===== config.mk =====
export PLATFORM = asap7
export DESIGN_NAME = bcd_countdown_timer
export DESIGN_NICKNAME = d
export VERILOG_FILES = /design/src/rtl/timer_pkg.sv /design/src/rtl/bcd_digit_down.sv /design/src/rtl/bcd_countdown_timer.sv
export SDC_FILE = /design/constraint.sdc
export NUM_CORES = 1
export LEC_CHECK = 0
export ABC_AREA = 0
export BUFFER_PORTS_ARGS = -buffer_cell BUFx2_ASAP7_75t_R
export CAP_MARGIN = 30
export CORE_UTILIZATION = 61
export CORNER = TC
export DETAILED_ROUTE_END_ITERATION = 6
export MAX_ROUTING_LAYER = M5
export PLACE_DENSITY = 0.87
export SLEW_MARGIN = 20
export SYNTH_ARGS = -nofsm -noshare
export SYNTH_HDL_FRONTEND = slang
export SYNTH_SLANG_ARGS = --single-unit

===== constraint.sdc =====
# times in ps, capacitances in fF
create_clock -name clk -period 845 [get_ports clk]
set_input_delay 0 -clock clk [delete_from_list [all_inputs] [get_ports clk]]
set_output_delay 0 -clock clk [all_outputs]
set_load 2 [all_outputs]

===== src/rtl/timer_pkg.sv =====
// Shared types and constants for the BCD countdown timer.
package timer_pkg;

  typedef logic [3:0] bcd_t;

  typedef enum logic [1:0] {
    ST_IDLE,
    ST_RUN,
    ST_PAUSED,
    ST_ALARM
  } state_t;

  localparam bcd_t BCD_MAX      = 4'd9;
  localparam bcd_t SEC_TENS_MAX = 4'd5;

  // Clamp a nibble that is not a valid BCD digit to 9.
  function automatic bcd_t bcd_sat(input logic [3:0] nibble);
    return (nibble > BCD_MAX) ? BCD_MAX : nibble;
  endfunction

endpackage


===== src/rtl/bcd_digit_down.sv =====
// One BCD digit of the countdown borrow chain. Purely combinational:
// the owning module holds the digit register and decides when to commit.
module bcd_digit_down
  import timer_pkg::*;
(
  input  logic dec_en,
  input  bcd_t wrap_max,
  input  bcd_t digit_in,
  output bcd_t digit_out,
  output logic borrow_out
);

  // Decrement when enabled; a zero digit wraps to wrap_max and borrows upward.
  always_comb begin
    digit_out  = digit_in;
    borrow_out = 1'b0;
    if (dec_en) begin
      if (digit_in == 4'd0) begin
        digit_out  = wrap_max;
        borrow_out = 1'b1;
      end else begin
        digit_out = digit_in - 4'd1;
      end
    end
  end

endmodule


===== src/rtl/bcd_countdown_timer.sv =====
// BCD MM:SS countdown timer. Loads MM:00 from the minute setter and counts
// down once per TICKS_PER_SEC cycles; at 00:00 pulses done and holds alarm.
// Optional build macro: TIMER_ALARM_TIMEOUT_EN makes ALARM fall back to
// IDLE on its own after ALARM_SECS seconds.
module bcd_countdown_timer
  import timer_pkg::*;
#(
  parameter int unsigned TICKS_PER_SEC = 50_000_000,
  parameter int unsigned ALARM_SECS    = 10
) (
  input  logic        clk,
  input  logic        rst_n,
  input  logic [7:0]  load_val,
  input  logic        start,
  input  logic        pause,
  input  logic        clear,
  output logic [15:0] time_out,
  output logic        running,
  output logic        done,
  output logic        alarm
);

  localparam int PW = $clog2(TICKS_PER_SEC);
  localparam logic [PW-1:0] PRESC_TERM = PW'(TICKS_PER_SEC - 1);

  if (TICKS_PER_SEC < 2) begin : g_bad_ticks
    $error("TICKS_PER_SEC must be at least 2");
  end
  if (ALARM_SECS < 1) begin : g_bad_alarm
    $error("ALARM_SECS must be at least 1");
  end

  state_t        state_reg;
  logic [15:0]   time_reg;
  logic [PW-1:0] presc_reg;
  logic          running_reg;
  logic          done_reg;
  logic          alarm_reg;

`ifdef TIMER_ALARM_TIMEOUT_EN
  localparam int unsigned ALARM_TICKS = ALARM_SECS * TICKS_PER_SEC;
  localparam int AW = $clog2(ALARM_TICKS);
  localparam logic [AW-1:0] ALARM_TERM = AW'(ALARM_TICKS - 1);
  logic [AW-1:0] alarm_cnt_reg;
`endif

  logic [7:0]  load_time;
  logic [15:0] time_next;
  logic [4:0]  borrow;
  logic        hit_zero;

  assign load_time = {bcd_sat(load_val[7:4]), bcd_sat(load_val[3:0])};

  // Borrow chain: sec units, sec tens (wraps to 5), min units, min tens.
  // borrow[0] is the one-second tick; it only matters while counting.
  assign borrow[0] = (presc_reg == PRESC_TERM);

  genvar gi;
  for (gi = 0; gi < 4; gi++) begin : g_digit
    bcd_digit_down u_digit (
      .dec_en    (borrow[gi]),
      .wrap_max  ((gi == 1) ? SEC_TENS_MAX : BCD_MAX),
      .digit_in  (time_reg[gi*4 +: 4]),
      .digit_out (time_next[gi*4 +: 4]),
      .borrow_out(borrow[gi+1])
    );
  end

  // A borrow out of min tens can only follow 00:00, which never stays in
  // RUN; treating it as zero keeps the counter from wrapping to 99:59.
  assign hit_zero = (time_next == 16'h0000) || borrow[4];

  // Control FSM with registered outputs; command priority clear > start > pause.
  always_ff @(posedge clk or negedge rst_n) begin
    if (!rst_n) begin
      state_reg     <= ST_IDLE;
      time_reg      <= 16'h0000;
      presc_reg     <= '0;
      running_reg   <= 1'b0;
      done_reg      <= 1'b0;
      alarm_reg     <= 1'b0;
`ifdef TIMER_ALARM_TIMEOUT_EN
      alarm_cnt_reg <= '0;
`endif
    end else begin
      done_reg <= 1'b0;
      if (clear) begin
        state_reg     <= ST_IDLE;
        time_reg      <= 16'h0000;
        presc_reg     <= '0;
        running_reg   <= 1'b0;
        alarm_reg     <= 1'b0;
`ifdef TIMER_ALARM_TIMEOUT_EN
        alarm_cnt_reg <= '0;
`endif
      end else if (start && (state_reg == ST_IDLE || state_reg == ST_ALARM)) begin
        time_reg      <= {load_time, 8'h00};
        presc_reg     <= '0;
`ifdef TIMER_ALARM_TIMEOUT_EN
        alarm_cnt_reg <= '0;
`endif
        if (load_time == 8'h00) begin
          state_reg   <= ST_ALARM;
          running_reg <= 1'b0;
          alarm_reg   <= 1'b1;
          done_reg    <= 1'b1;
        end else begin
          state_reg   <= ST_RUN;
          running_reg <= 1'b1;
          alarm_reg   <= 1'b0;
        end
      end else if (start && state_reg == ST_PAUSED) begin
        // Resume keeps both the time and the partial second.
        state_reg   <= ST_RUN;
        running_reg <= 1'b1;
      end else begin
        case (state_reg)
          ST_RUN: begin
            // start while running is a no-op and also masks pause.
            if (pause && !start) begin
              state_reg   <= ST_PAUSED;
              running_reg <= 1'b0;
            end else if (presc_reg == PRESC_TERM) begin
              presc_reg <= '0;
              if (hit_zero) begin
                time_reg    <= 16'h0000;
                state_reg   <= ST_ALARM;
                running_reg <= 1'b0;
                alarm_reg   <= 1'b1;
                done_reg    <= 1'b1;
              end else begin
                time_reg <= time_next;
              end
            end else begin
              presc_reg <= presc_reg + PW'(1);
            end
          end
`ifdef TIMER_ALARM_TIMEOUT_EN
          ST_ALARM: begin
            if (alarm_cnt_reg == ALARM_TERM) begin
              state_reg     <= ST_IDLE;
              alarm_reg     <= 1'b0;
              alarm_cnt_reg <= '0;
            end else begin
              alarm_cnt_reg <= alarm_cnt_reg + AW'(1);
            end
          end
`endif
          default: begin
          end
        endcase
      end
    end
  end

  assign time_out = time_reg;
  assign running  = running_reg;
  assign done     = done_reg;
  assign alarm    = alarm_reg;

endmodule

==> After elaboration in Yosys (flattened, before gate mapping) <==
Cells that the tools add are included.
{ "op_classes": {"n_addsub": 5, "mul": 0, "div": 0, "magnitude_cmp": 2, "eq_ne": 6, "shifts": 0, "muxes": 62, "bitwise": 0, "n_reduce_logical": 23} }
{ "op_table": {"columns": ["cell", "count"], "rows": [
  ["$mux 26", 6],
  ["$mux 16", 7],
  ["$mux 4", 10],
  ["$mux 1", 31],
  ["$add 26x1->26 const B", 1],
  ["$eq 26x26->1 const B", 1],
  ["$logic_not 16->1", 1],
  ["$logic_not 4->1", 4],
  ["$mux 2", 8],
  ["$sub 4x1->4 const B", 4],
  ["$reduce_bool 5->1", 2],
  ["$reduce_bool 3->1", 3],
  ["$gt 4x4->1 const B", 2],
  ["$logic_not 8->1", 1],
  ["$ne 3x3->1 const B", 2],
  ["$reduce_and 3->1", 2],
  ["$reduce_and 5->1", 1],
  ["$eq 2x2->1 const B", 2],
  ["$reduce_and 4->1", 1],
  ["$reduce_bool 4->1", 1],
  ["$logic_and 1x1->1", 3],
  ["$eq 2x1->1 const B", 1],
  ["$logic_not 2->1", 1],
  ["$logic_or 1x1->1", 2],
  ["$logic_not 1->1", 1]
]} }
{ "totals": {"ff_bits": 47, "latchBits": 0, "ram_bits": 0, "rom_bits": 0, "output_inout_bits": 19, "elab_cells": 104, "memories": 0} }

==> Longest topological paths before layout <==
Gate-level depths: netlist (run 1).
{ "logic_depth": {"depth_word": 15, "ltp_mapped": 11, "mapped_depth_nobuf": 8} }

==> By module <==
A second synthesis (run 1) with hierarchy kept.
{ "unflattened": {"hier_cells": 343, "area_unflattened_um2": 45.781} }
{ "modules_own_cells": {"columns": ["mod", "n_inst", "cells_each", "area_per_inst_um2", "seq_area_each_um2"], "rows": [
  ["bcd_countdown_timer", 1, 258, 38.272, 17.817],
  ["bcd_digit_down at g_digit[0].u_digit ...", 3, 21, 1.881, 0.000],
  ["bcd_digit_down at g_digit[3].u_digit", 1, 22, 1.866, 0.000]
]} }

==> Worst setup path after synthesis (run 1) <==
No wires, ideal clock.
{ "synth_timing": {"kind": "register to register", "from": "register state_reg[0]", "to": "register presc_reg[20]", "arrival_time_ps": 397.6, "required_time_ps": 826.2, "slack_ps": 428.6, "path_stages_with_launch": 10, "path_buffers": 2, "synth_period_minus_slack_ps": 416.4, "cell_sequence": "DFFASRHQNx1 > INVx1 > AOI221x1 > OR5x1 > BUFx3 > OR4x1 > BUFx6f > OR4x1 > XOR2x2 > AND2x2"} }
{ "synth_between": {"elab_chain_cells": 5, "elab_cells_between_ends": 13, "cone_classes": "5 x eq/ne; 2 x mux; 6 x reduce/logical"} }
{ "synth_lines": {"columns": ["item", "line", "rtl"], "rows": [
  ["start, declared", "bcd_countdown_timer.sv:33", "state_t state_reg;"],
  ["start signal, assigned", "bcd_countdown_timer.sv:76", "state_reg <= ST_IDLE;"],
  ["start signal, assigned", "bcd_countdown_timer.sv:88", "state_reg <= ST_IDLE;"],
  ["start signal, assigned", "bcd_countdown_timer.sv:103", "state_reg <= ST_ALARM;"],
  ["$eq 2x2->1 or $logic_not 2->1 (tied branches)", "bcd_countdown_timer.sv:96", "end else if (start && (state_reg == ST_IDLE || state_reg == ST_ALARM)) begin"],
  ["$logic_or 1x1->1", "bcd_countdown_timer.sv:96", null],
  ["$logic_and 1x1->1", "bcd_countdown_timer.sv:96", null],
  ["$ne 3x3->1 (no source line) (tied with other cells)", null, null],
  ["$reduce_and 3->1 (no source line) or $mux 26 (tied branches)", null, null],
  ["end signal, assigned", "bcd_countdown_timer.sv:135", "presc_reg <= presc_reg + PW'(1);"],
  ["end, declared", "bcd_countdown_timer.sv:35", "logic [PW-1:0] presc_reg;"]
]} }
Several ways; a longest one is shown, not always the timed one.
A chain may end at the register's enable or synchronous reset.

==> Worst setup path after layout (run 1) <==
{ "layout_timing": {"from": "register presc_reg[12]", "to": "register time_reg[1], in the netlist time_out[1]"} }
{ "layout_between": {"elab_chain_cells": 14, "elab_cells_between_ends": 20, "cone_classes": "1 x eq/ne; 15 x mux; 4 x reduce/logical"} }
{ "layout_lines": {"columns": ["item", "line", "rtl"], "rows": [
  ["$eq 26x26->1 *", "bcd_countdown_timer.sv:56, bcd_countdown_timer.sv:123", null],
  ["$mux 1 (3 in series)", "bcd_digit_down.sv:17", "if (dec_en) begin"],
  ["$mux 4", "bcd_digit_down.sv:17", null],
  ["$logic_not 16->1", "bcd_countdown_timer.sv:71", "assign hit_zero = (time_next == 16'h0000) || borrow[4];"],
  ["$logic_or 1x1->1", "bcd_countdown_timer.sv:71", null],
  ["$mux 16", "bcd_countdown_timer.sv:125", "if (hit_zero) begin"],
  ["$mux 16", "bcd_countdown_timer.sv:123", "end else if (presc_reg == PRESC_TERM) begin"],
  ["$mux 16", "bcd_countdown_timer.sv:120", "if (pause && !start) begin"],
  ["$mux 16", "bcd_countdown_timer.sv:117", "case (state_reg)"],
  ["$mux 16", "bcd_countdown_timer.sv:112", "end else if (start && state_reg == ST_PAUSED) begin"],
  ["$mux 16", "bcd_countdown_timer.sv:96", null],
  ["$mux 16", "bcd_countdown_timer.sv:87", "if (clear) begin"],
  ["end signal, assigned", "bcd_countdown_timer.sv:97", "time_reg <= {load_time, 8'h00};"],
  ["end signal, assigned", "bcd_countdown_timer.sv:132", "time_reg <= time_next;"],
  ["end, declared", "bcd_countdown_timer.sv:34", "logic [15:0] time_reg;"]
]} }
Mark *: on every way between the ends. The rest lies on a longest branch, timed or not. The select of a mux whose other input is x is not followed.

==> results of run 1 <==
## layout make-up
class                      instances  area, sq um
multi-input combinational        247         26.4
fill                             403         21.4
sequential                        47         17.8
timing repair buffer              53         3.88
tie                               47         2.06
tap                               64         1.87
inverter                          38         1.74
clock buffer                       6        0.437
## worst max-delay path by stage
stage,from,end,slack [ps],cells after the start
after global placement,presc_reg[12]$_DFFE_PN0P_,time_out[1]$_DFFE_PN0P_,367,9
after CTS,presc_reg[12]$_DFFE_PN0P_,time_out[1]$_DFFE_PN0P_,354,9
final,presc_reg[12]$_DFFE_PN0P_,time_out[1]$_DFFE_PN0P_,352,9
after floorplan,state_reg[0]$_DFFE_PN0P_,presc_reg[20]$_DFFE_PN0P_,429,9
after detailed placement,presc_reg[12]$_DFFE_PN0P_,time_out[1]$_DFFE_PN0P_,362,9
after global routing,presc_reg[12]$_DFFE_PN0P_,time_out[1]$_DFFE_PN0P_,338,9
## critical path, stage by stage (launching register included)
cell	delay, ps
DFFASRHQNx1	77
OR3x1	50
OR5x1	60
NOR3x1	36
AND3x1	49
NOR2x1	46
BUFx3	54
OR5x1	52
OA211x2	38
INVx1	9
## metrics by stage
| step | utilization | area [sq um] |
|---|---|---|
| after global routing | 0.716 | 54.2 |
| after CTS | 0.715 | 54.1 |
| after global placement | 0.690 | 52.2 |
| after floorplan | - | 49.4 |
| after detailed placement | 0.690 | 52.2 |
| final | 0.716 | 54.2 |
## metal layers
layer,wire length [um],vias to the layer above,track usage,part of all wire
M4,115,30,0.0253,0.12
M6,0,0,-,0
M5,20,0,0.0237,0.022
M7,0,-,-,0
M1,-,1380,-,-
M2,328,2007,0.244,0.35
M3,466,278,0.205,0.50
## layout by cell type (no fill, tap or decap), drive strengths merged, types with 6 or more instances in the layout
master	count
BUF	59
DFFASRHQN	47
TIEHI	47
INV	38
OR3	30
AND3	28
AND2	21
OA21	18
NAND2	17
OR4	17
NOR2	12
OAI21	12
AO21	11
XNOR2	11
AND4	10
OR2	8
OR5	7
OA211	7
XOR2	6
## repair_timing
| action | 4_1_cts | 5_1_grt |
|---|---|---|
| setup endpoints to repair | 0 | 0 |
| endpoints found under the hold margin | 58 | 1 |
| setup buffers | 0 | 0 |
| hold buffers | 20 | 1 |
## synth_stat cells, drive strengths merged
cell,instances
AO21,11
OR2,8
OR3,30
NOR3,3
AOI211,1
OR5,7
BUF,15
DFFASRHQN,47
NOR2,12
AOI21,5
OA31,1
TIEHI,1
OA221,1
AND3,28
AND5,5
XNOR2,11
AO221,2
OA211,7
OAI22,2
AOI221,2
NAND2,17
AO31,1
AND2,21
XOR2,6
OA21,18
OR4,17
OAI21,12
AO22,1
INV,38
AO32,5
AND4,10
AOI22,3
## logic make-up after synthesis
family	after synthesis
flip-flops	47
buffers and inverters	53
other	1
XOR/XNOR	17
AO/OA/AOI/OAI	72
AND/OR/NAND/NOR	158
## power groups by stage
| stage | Combinational [mW] | Clock [mW] | Sequential, mW |
|---|---|---|---|
| 2_1_floorplan | 0.0283 | 0 | 0.0440 |
| 3_3_place_gp | 0.0324 | 0 | 0.0454 |
| 3_5_place_dp | 0.0326 | 0 | 0.0454 |
| 4_1_cts | 0.0344 | 0.0264 | 0.0440 |
| 5_1_grt | 0.0363 | 0.0279 | 0.0442 |
| 6_report | 0.0349 | 0.0261 | 0.0441 |
==> run summary, run 1 <==
Psw = 42.0 uW
Ant. Diodes = 0
CP required = 885 ps
CP arrival = 532 ps
Worst hold path class = in2reg
Xor and xnor area share after synthesis = 0.0579
Share of cells above drive strength 1 = 0.306
WHS Path Cells = 4
Internal power = 63.0 uW
Largest net degree at the start of global routing = 34
Synth warn = 1
DR vias = 3695
Leak Pwr = 38.8 nW
Clk buf depth = 2
Tightest Pin Transition = 143 ps
Antenna viol nets, final = 0
Die Y = 10.8 um
Post-CTS sizing = 0
Synth Cell Area = 47.3 sq um
Final GP Congestion = 0.662
IR drop worst, VDD = 0.000619 V
Gate Count Post-Synth = 348
Area Growth Syn to Fin = 14.4%
RSZ-0062 raised after global routing = false
Dpl ws = 362 ps
Final-report max-slew violation count = 0
Clk network pwr share = 0.248
Max reg flops = 26
Max Cap Viol = 0
Reg2reg end = time_out[1]$_DFFE_PN0P_
Final non-filler cell total = 502
Cells after DPL = 475
Clock latency on the worst-skew pair = 56 ps
Setup Skew = 6.71 ps
Number of CTS-inserted buffers = 5
Worst Path Max Fanout = 26
Final setup viols = 0
Initial Util = 0.626
Worst R2R Start = presc_reg[12]$_DFFE_PN0P_
Die ar. = 117 sq um
Global Route Usage Sum = 0.133
Seq cells post-synth = 47
Gate power share = 0.332
PD cells = 1940 nW/um^2
Clk sinks = 47
Final worst setup slack = 352 ps
Vias per cell = 7.36
First-pass GRT wire length = 1530 um
Area leader, netlist = DFFASRHQNx1
Adder-cell share of the synthesized area = 0
Nets@finish = 452
Vias in the first global route = 3361
Minimum hold slack = 3.13 ps
HPWL after DPL = 681 um
# rows = 32
Core area = 75.6 sq um
First-pass DRT Iterations = 4
Simple-gate share of the synthesized area = 0.317
Clk slew on worst S/H paths = 40 ps
Crit Path Class = reg2reg
Post-synth top area share = 0.376
Sequential power share = 0.420
IO Port Bufs = 31
Post-route setup TNS = 0 ps
H-Tree Depth = 2
Maximum clock frequency = 2030 MHz
CP endpoint kind = flip-flop
Slew headroom = 0.552
Drc violations = 0
Sequential share of the synthesized area = 0.376
Distinct cell type count after synthesis = 39
Status = finished, final reports clean
Synth top area cells = DFFASRHQNx1 (38%), OR3x1 (5.5%), AND3x1 (5.2%)
Syn_area_per_cell = 0.136 sq um
Worst setup SP type = flip-flop
R2r setup slk = 352 ps
Total power = 105 uW
CTS tree = done
Root Driver = BUFx2
FF-to-FF path depth = 9
Final Hold Vio Count = 0
Largest family of logic cells by synthesized area = simple AND/OR/NAND/NOR gates
Overflow after GRT = 0
Period utilization = 0.583
Wirelength per Cell = 1.85 um
Fin crit period = 493 ps
Compound-Gate Fraction of Synth Area = 0.182
Drt first-iter violations = 100
Hold EP = time_out[13]$_DFFE_PN0P_
Switching Fraction = 0.400
Routed WL = 930 um
Die X = 10.8 um
I/O pins = 32
Worst hold path startpoint = load_val[5]
No activity file was read; power rests on OpenSTA's default activity.
==> run 2, diff against run 1 <==
Settings changed: ABC_AREA 0 to 1, CORE_UTILIZATION 61 to 55, PLACE_DENSITY 0.87 to 0.82.
Clock period 845 ps to 430 ps, I/O delays scaled along.
==> run summary, run 2 <==
Cells after DPL = 612 (+29%)
Final Hold Vio Count = 0 (unchanged)
Synth Cell Area = 57.8 sq um (+22%)
Gate Count Post-Synth = 453 (+30%)
Distinct cell type count after synthesis = 40 (+2.6%)
Ant. Diodes = 0 (unchanged)
Area Growth Syn to Fin = 24.5%
Wirelength per Cell = 1.79 um (-3.6%)
DR vias = 4556 (+23%)
Clk sinks = 47 (unchanged)
Initial Util = 0.567 (-0.0595)
Slew headroom = 0.424 (-0.128)
Vias per cell = 6.56 (-11%)
Most frequent cells in the layout = BUFx2 (67), INVx1 (65), BUFx3 (60)
Reg2reg end = state_reg[1]$_DFFE_PN0P_
Final setup viols = 0 (unchanged)
Root Driver = BUFx2
Register area = 17.8 sq um (unchanged)
Largest net degree at the start of global routing = 43 (+26%)
R2r setup slk = 9 ps (-343 ps)
HPWL after DPL = 893 um (+31%)
CP endpoint = state_reg[1]$_DFFE_PN0P_
First-pass GRT wire length = 1910 um (+25%)
Die Y = 12.3 um (+13%)
Synth cell count leaders = INVx1 (65), NAND2x1 (58), DFFASRHQNx1 (47)
Leak Pwr = 61.5 nW (+59%)
Sequential share of the synthesized area = 0.308 (-0.0681)
GRT Max-Usage Layer = M2
First-pass DRT Iterations = 4 (unchanged)
Synth top area cells = DFFASRHQNx1 (31%), NAND2x1 (8.8%), NOR2x1 (7.0%)
Status = finished, final reports clean
Vias in the first global route = 4062 (+21%)
IR drop worst, VDD = 0.00199 V (+220%)
Worst R2R Start = presc_reg[20]$_DFFE_PN0P_
Routed WL = 1240 um (+33%)
Nets@finish = 632 (+40%)
M2 usage = 0.232 (-0.0120)
Clk slew on worst S/H paths = 44 ps (+4 ps)
Clock latency on the worst-skew pair = 60 ps (+4 ps)
Drc violations = 0 (unchanged)
CTS tree = done
Fin crit period = 421 ps (-72.1 ps)
Crit. Startpoint = presc_reg[20]$_DFFE_PN0P_
Minimum hold slack = 2.37 ps (-0.762 ps)
Global Route Usage Sum = 0.128 (-0.00515)
Setup Skew = 6.28 ps (-0.432 ps)
I/O pins = 32 (unchanged)
PD cells = 4500 nW/um^2 (+130%)
Count leader, synth = INVx1
Worst setup SP type = flip-flop
Max reg flops = 26 (unchanged)
# rows = 37 (+16%)
Syn_area_per_cell = 0.128 sq um (-6.2%)
CP required = 472 ps (-412 ps)
Worst Path Max Fanout = 5 (-81%)
Tightest Pin Transition = 184 ps (+40.8 ps)
Number of CTS-inserted buffers = 5 (unchanged)
Synth warn = 1 (unchanged)
Overflow after GRT = 0 (unchanged)
Clk buf depth = 2 (unchanged)
Final non-filler cell total = 694 (+38%)
Core area = 102 sq um (+35%)
Period utilization = 0.978 (+0.395)
FF-to-FF path depth = 16 (+7)
M4 Use GR = 0.0190 (-0.00633)
Total power = 324 uW (+210%)
Share of cells above drive strength 1 = 0.374 (+0.0683)
IO Port Bufs = 31 (unchanged)
Die X = 12.3 um (+13%)
H-Tree Depth = 2 (unchanged)
Post-synth top area share = 0.308 (-0.0681)
Max Cap Viol = 0 (unchanged)
Final-report max-slew violation count = 0 (unchanged)
Antenna viol nets, final = 0 (unchanged)
Area leader, netlist = DFFASRHQNx1
Drt first-iter violations = 87 (-13%)
Die ar. = 150 sq um (+28%)
Top FF cell, synth = DFFASRHQNx1
Maximum clock frequency = 2380 MHz (+17%)
Worst hold path class = in2reg
Crit Path Class = reg2reg
Final GP Congestion = 0.703 (+6.1%)
Fill cell count = 495 (+23%)
CP arrival = 463 ps (-70 ps)
Async SR Flop Fraction = 1.00 (unchanged)
CP endpoint kind = flip-flop
Multi-input gate area = 35.8 sq um (+36%)
GR Util M3 = 0.200 (-0.00542)
Seq cells post-synth = 47 (unchanged)
Post-layout util = 0.706 (-0.0106)
Commonest non-fill, non-tap cell in the layout = BUFx2
run 2: layout make-up:
cell class                 count  share of cell area
clock buffer                   7             0.00851
clock inverter                 1             0.00142
inverter                      76              0.0494
multi-input combinational    320               0.498
sequential                    47               0.248
tap                           74              0.0300
tie                           47              0.0286
timing repair buffer         122               0.137
run 2: metrics by stage:
| step | setup WS, ps | TNS, ps | instance area, sq um |
|---|---|---|---|
| finish | 9.46 | 0 | 72.0 |
| global placement | 14.7 | 0 | 64.9 |
| detailed placement | 9.61 | 0 | 64.9 |
| global route | -5.37 | -15.4 | 72.0 |
| CTS | 1.64 | 0 | 67.8 |
| floorplan | 12.8 | 0 | 59.8 |
run 2: cell families after synthesis:
family / Yosys count / synth area share
AO/OA/AOI/OAI: 77 / 0.153
other: 1 / 0.000757
buffers and inverters: 85 / 0.0754
AND/OR/NAND/NOR: 235 / 0.440
XOR/XNOR: 8 / 0.0225
flip-flops: 47 / 0.308
run 2: repair_timing:
action                     CTS  global route
gates resized for setup      0             3
setup buffers                0            44
hold endpoints to repair    60             0
setup endpoints to repair    0            14
hold buffers                30             0
run 2: worst min-delay path by stage:
stage                      from                  endpoint  depth (start not counted)
after floorplan           rst_n         alarm$_DFFE_PN0P_                          0
after global placement    clear            done$_DFF_PN0_                          2
after detailed placement  clear            done$_DFF_PN0_                          2
after CTS                 clear  state_reg[0]$_DFFE_PN0P_                          6
after global routing      clear  state_reg[0]$_DFFE_PN0P_                          6
final                     clear  state_reg[0]$_DFFE_PN0P_                          6
run 2: power breakdown:
part           switching, mW  leakage (nW)  internal, mW
sequential           0.00936          6.78        0.0872
combinational         0.0954          54.0        0.0646
clock                 0.0439         0.776        0.0234
total                  0.149          61.5         0.175
run 2: critical path: stages, from the launching register on:
cell	delay, ps
DFFASRHQNx1	81
NOR2x2	18
NAND2x2	27
INVx4	16
NAND2x2	13
NOR2x1	13
NAND3x1	24
NOR2x1	28
AOI21x1	23
NOR2x2	20
NAND3x2	22
NOR2x1	14
AOI21x1	31
OAI21x1	16
AOI21x1	23
NAND2x1	15
NAND2x1	12
run 2: layer usage:
| layer | routed length (um) | share of wire |
|---|---|---|
| M2 | 448 | 0.36 |
| M3 | 616 | 0.50 |
| M4 | 128 | 0.10 |
| M5 | 46 | 0.037 |
| M6 | 0 | 0 |
| M7 | 0 | 0 |
==> run 3, diff against run 2 <==
Settings changed: GPL_TIMING_DRIVEN set to 0.
==> run summary, run 3 (synthesis results as in run 2) <==
Vias in the first global route = 4183 (+3.0%)
CP endpoint kind = flip-flop
CTS tree = done
I/O pins = 32 (unchanged)
Routed WL = 1270 um (+2.7%)
Max Cap Viol = 0 (unchanged)
Final-report max-slew violation count = 0 (unchanged)
Drc violations = 0 (unchanged)
H-Tree Depth = 2 (unchanged)
Critical path's top delay family = simple AND/OR/NAND/NOR gates
Status = finished, final reports clean
Critical Path Slowest Stage Cell = DFFASRHQNx1
Setup Skew = 7.05 ps (+0.767 ps)
Total power = 336 uW (+3.6%)
Core area = 102 sq um (unchanged)
Final worst setup slack = 7.49 ps (-1.96 ps)
DR vias = 4551 (-0.11%)
Initial Util = 0.567 (unchanged)
Overflow after GRT = 0 (unchanged)
Largest net degree at the start of global routing = 48 (+12%)
Final Hold Vio Count = 0 (unchanged)
CP arrival = 468 ps (+5 ps)
Die Y = 12.3 um (unchanged)
PD cells = 4630 nW/um^2 (+2.8%)
IR drop worst, VDD = 0.00231 V (+16%)
Commonest non-fill, non-tap cell in the layout = BUFx2
Fin crit period = 423 ps (+1.96 ps)
Number of CTS-inserted buffers = 5 (unchanged)
Final non-filler cell total = 695 (+0.14%)
Drt first-iter violations = 95 (+9.2%)
Critical path cell sequence = INVx2 -> NAND2x1 -> NOR2x1 -> NAND2x1 -> NOR2x1 -> NAND3x1 -> BUFx3 -> OAI21x1 -> NAND2x1 -> NOR2x1 -> NAND3x2 -> INVx2 -> AOI21x1 -> NAND2x2 -> NAND2x2 -> AND3x2
First-pass GRT wire length = 2000 um (+4.6%)
IO Port Bufs = 30 (-3.2%)
Final setup viols = 0 (unchanged)
Dpl ws = -44.6 ps (-54.2 ps)
CP required = 475 ps (+3 ps)
Worst hold path class = in2async
Maximum clock frequency = 2370 MHz (-0.47%)
# rows = 37 (unchanged)
CP max stage delay = 73 ps (-9 ps)
Clk slew on worst S/H paths = 45 ps (about the same)
Die ar. = 150 sq um (unchanged)
Antenna viol nets, final = 0 (unchanged)
Tightest Pin Transition = 218 ps (+33.3 ps)
Global Route Usage Sum = 0.134 (+0.00598)
Minimum hold slack = 1.28 ps (-1.09 ps)
Buffers & Inverters on Critical Path = 3 (+2)
Final GP Congestion = 0.665 (-5.3%)
HPWL after DPL = 889 um (-0.50%)
Area Growth Syn to Fin = 25.4%
Worst setup SP type = flip-flop
Nets@finish = 633 (+0.16%)
Share of cells above drive strength 1 = 0.383 (+0.00906)
Die X = 12.3 um (unchanged)
First-pass DRT Iterations = 4 (unchanged)
Clk buf depth = 2 (unchanged)
Clock latency on the worst-skew pair = 60 ps (about the same)
Fill cell count = 495 (unchanged)
Leak Pwr = 62.2 nW (+1.1%)
Cells after DPL = 603 (-1.5%)
Vias per cell = 6.55 (-0.25%)
Crit Path Class = reg2reg
Root Driver = BUFx2
Most frequent cells in the layout = BUFx2 (71), INVx1 (64), NAND2x1 (54)
Worst Path Max Fanout = 5 (unchanged)
Wirelength per Cell = 1.83 um (+2.5%)
RSZ-0062 raised after global routing = true
Ant. Diodes = 0 (unchanged)
Slew headroom = 0.320 (-0.104)
Clk sinks = 47 (unchanged)
Period utilization = 0.983 (+0.00457)
Max reg flops = 26 (unchanged)
## run 3: cell types whose count changed in the layout (fill, tap and decap cells not counted), moves of 2 or more
cell | previous run | this run
BUFx3 | 60 | 53
NOR2x2 | 21 | 23
BUFx2 | 67 | 71
NAND2x1 | 56 | 54
NAND2x2 | 15 | 17
NOR2x1 | 46 | 44
BUFx6f | 1 | 5
## run 3: layer usage
layer,GRT usage,wire (um)
M2,0.237,424
M3,0.218,668
M4,0.0190,136
M5,0.0235,42
M6,-,0
M7,-,0
## run 3: metrics by stage
step / utilization / setup TNS (ps) / area (sq um)
floorplan: - / 0 / 59.8
global placement: 0.629 / -188 / 64.2
detailed placement: 0.629 / -221 / 64.2
global route: 0.711 / -19.4 / 72.5
finish: 0.711 / 0 / 72.5
CTS: 0.684 / 0 / 69.7
## run 3: worst paths after layout
kind,start,endpoint,slack (ps),cells after the start
max in group asynchronous,rst_n,presc_reg[19]$_DFFE_PN0P_,377,3
min,rst_n,running$_DFFE_PN0P_,1,3
max,presc_reg[25]$_DFFE_PN0P_,time_out[7]$_DFFE_PN0P_,7,16
min reg2reg,time_out[11]$_DFFE_PN0P_,time_out[11]$_DFFE_PN0P_,68,1
max reg2reg,presc_reg[25]$_DFFE_PN0P_,time_out[7]$_DFFE_PN0P_,7,16
min in group clk,start,state_reg[1]$_DFFE_PN0P_,5,6
## run 3: layout make-up
| type | instances | area [sq um] | area share |
|---|---|---|---|
| Inverter | 76 | 3.57 | 0.0493 |
| Tie cell | 47 | 2.06 | 0.0284 |
| Multi-Input combinational cell | 320 | 36.1 | 0.497 |
| Sequential cell | 47 | 17.8 | 0.246 |
| Clock inverter | 1 | 0.0875 | 0.00121 |
| Tap cell | 74 | 2.16 | 0.0298 |
| Buffer | 9 | 0.816 | 0.0113 |
| Timing Repair Buffer | 114 | 9.29 | 0.128 |
| Clock buffer | 7 | 0.642 | 0.00885 |
## run 3: where the power goes
| group | internal [mW] | leakage (nW) | switching [mW] |
|---|---|---|---|
| sequential | 0.0872 | 6.78 | 0.00980 |
| clock | 0.0250 | 0.819 | 0.0439 |
| combinational | 0.0701 | 54.6 | 0.0996 |
## run 3: timing repair
item,4_1_cts,5_1_grt
endpoints found under the hold margin,60,0
setup buffers,28,27
gates resized for setup,4,5
hold buffers,29,0
endpoints found under the setup margin,16,14
pin swaps,5,24
## run 3: worst min-delay path: stages
cell   delay [ps]
BUFx2          13
BUFx2          16
BUFx2          81
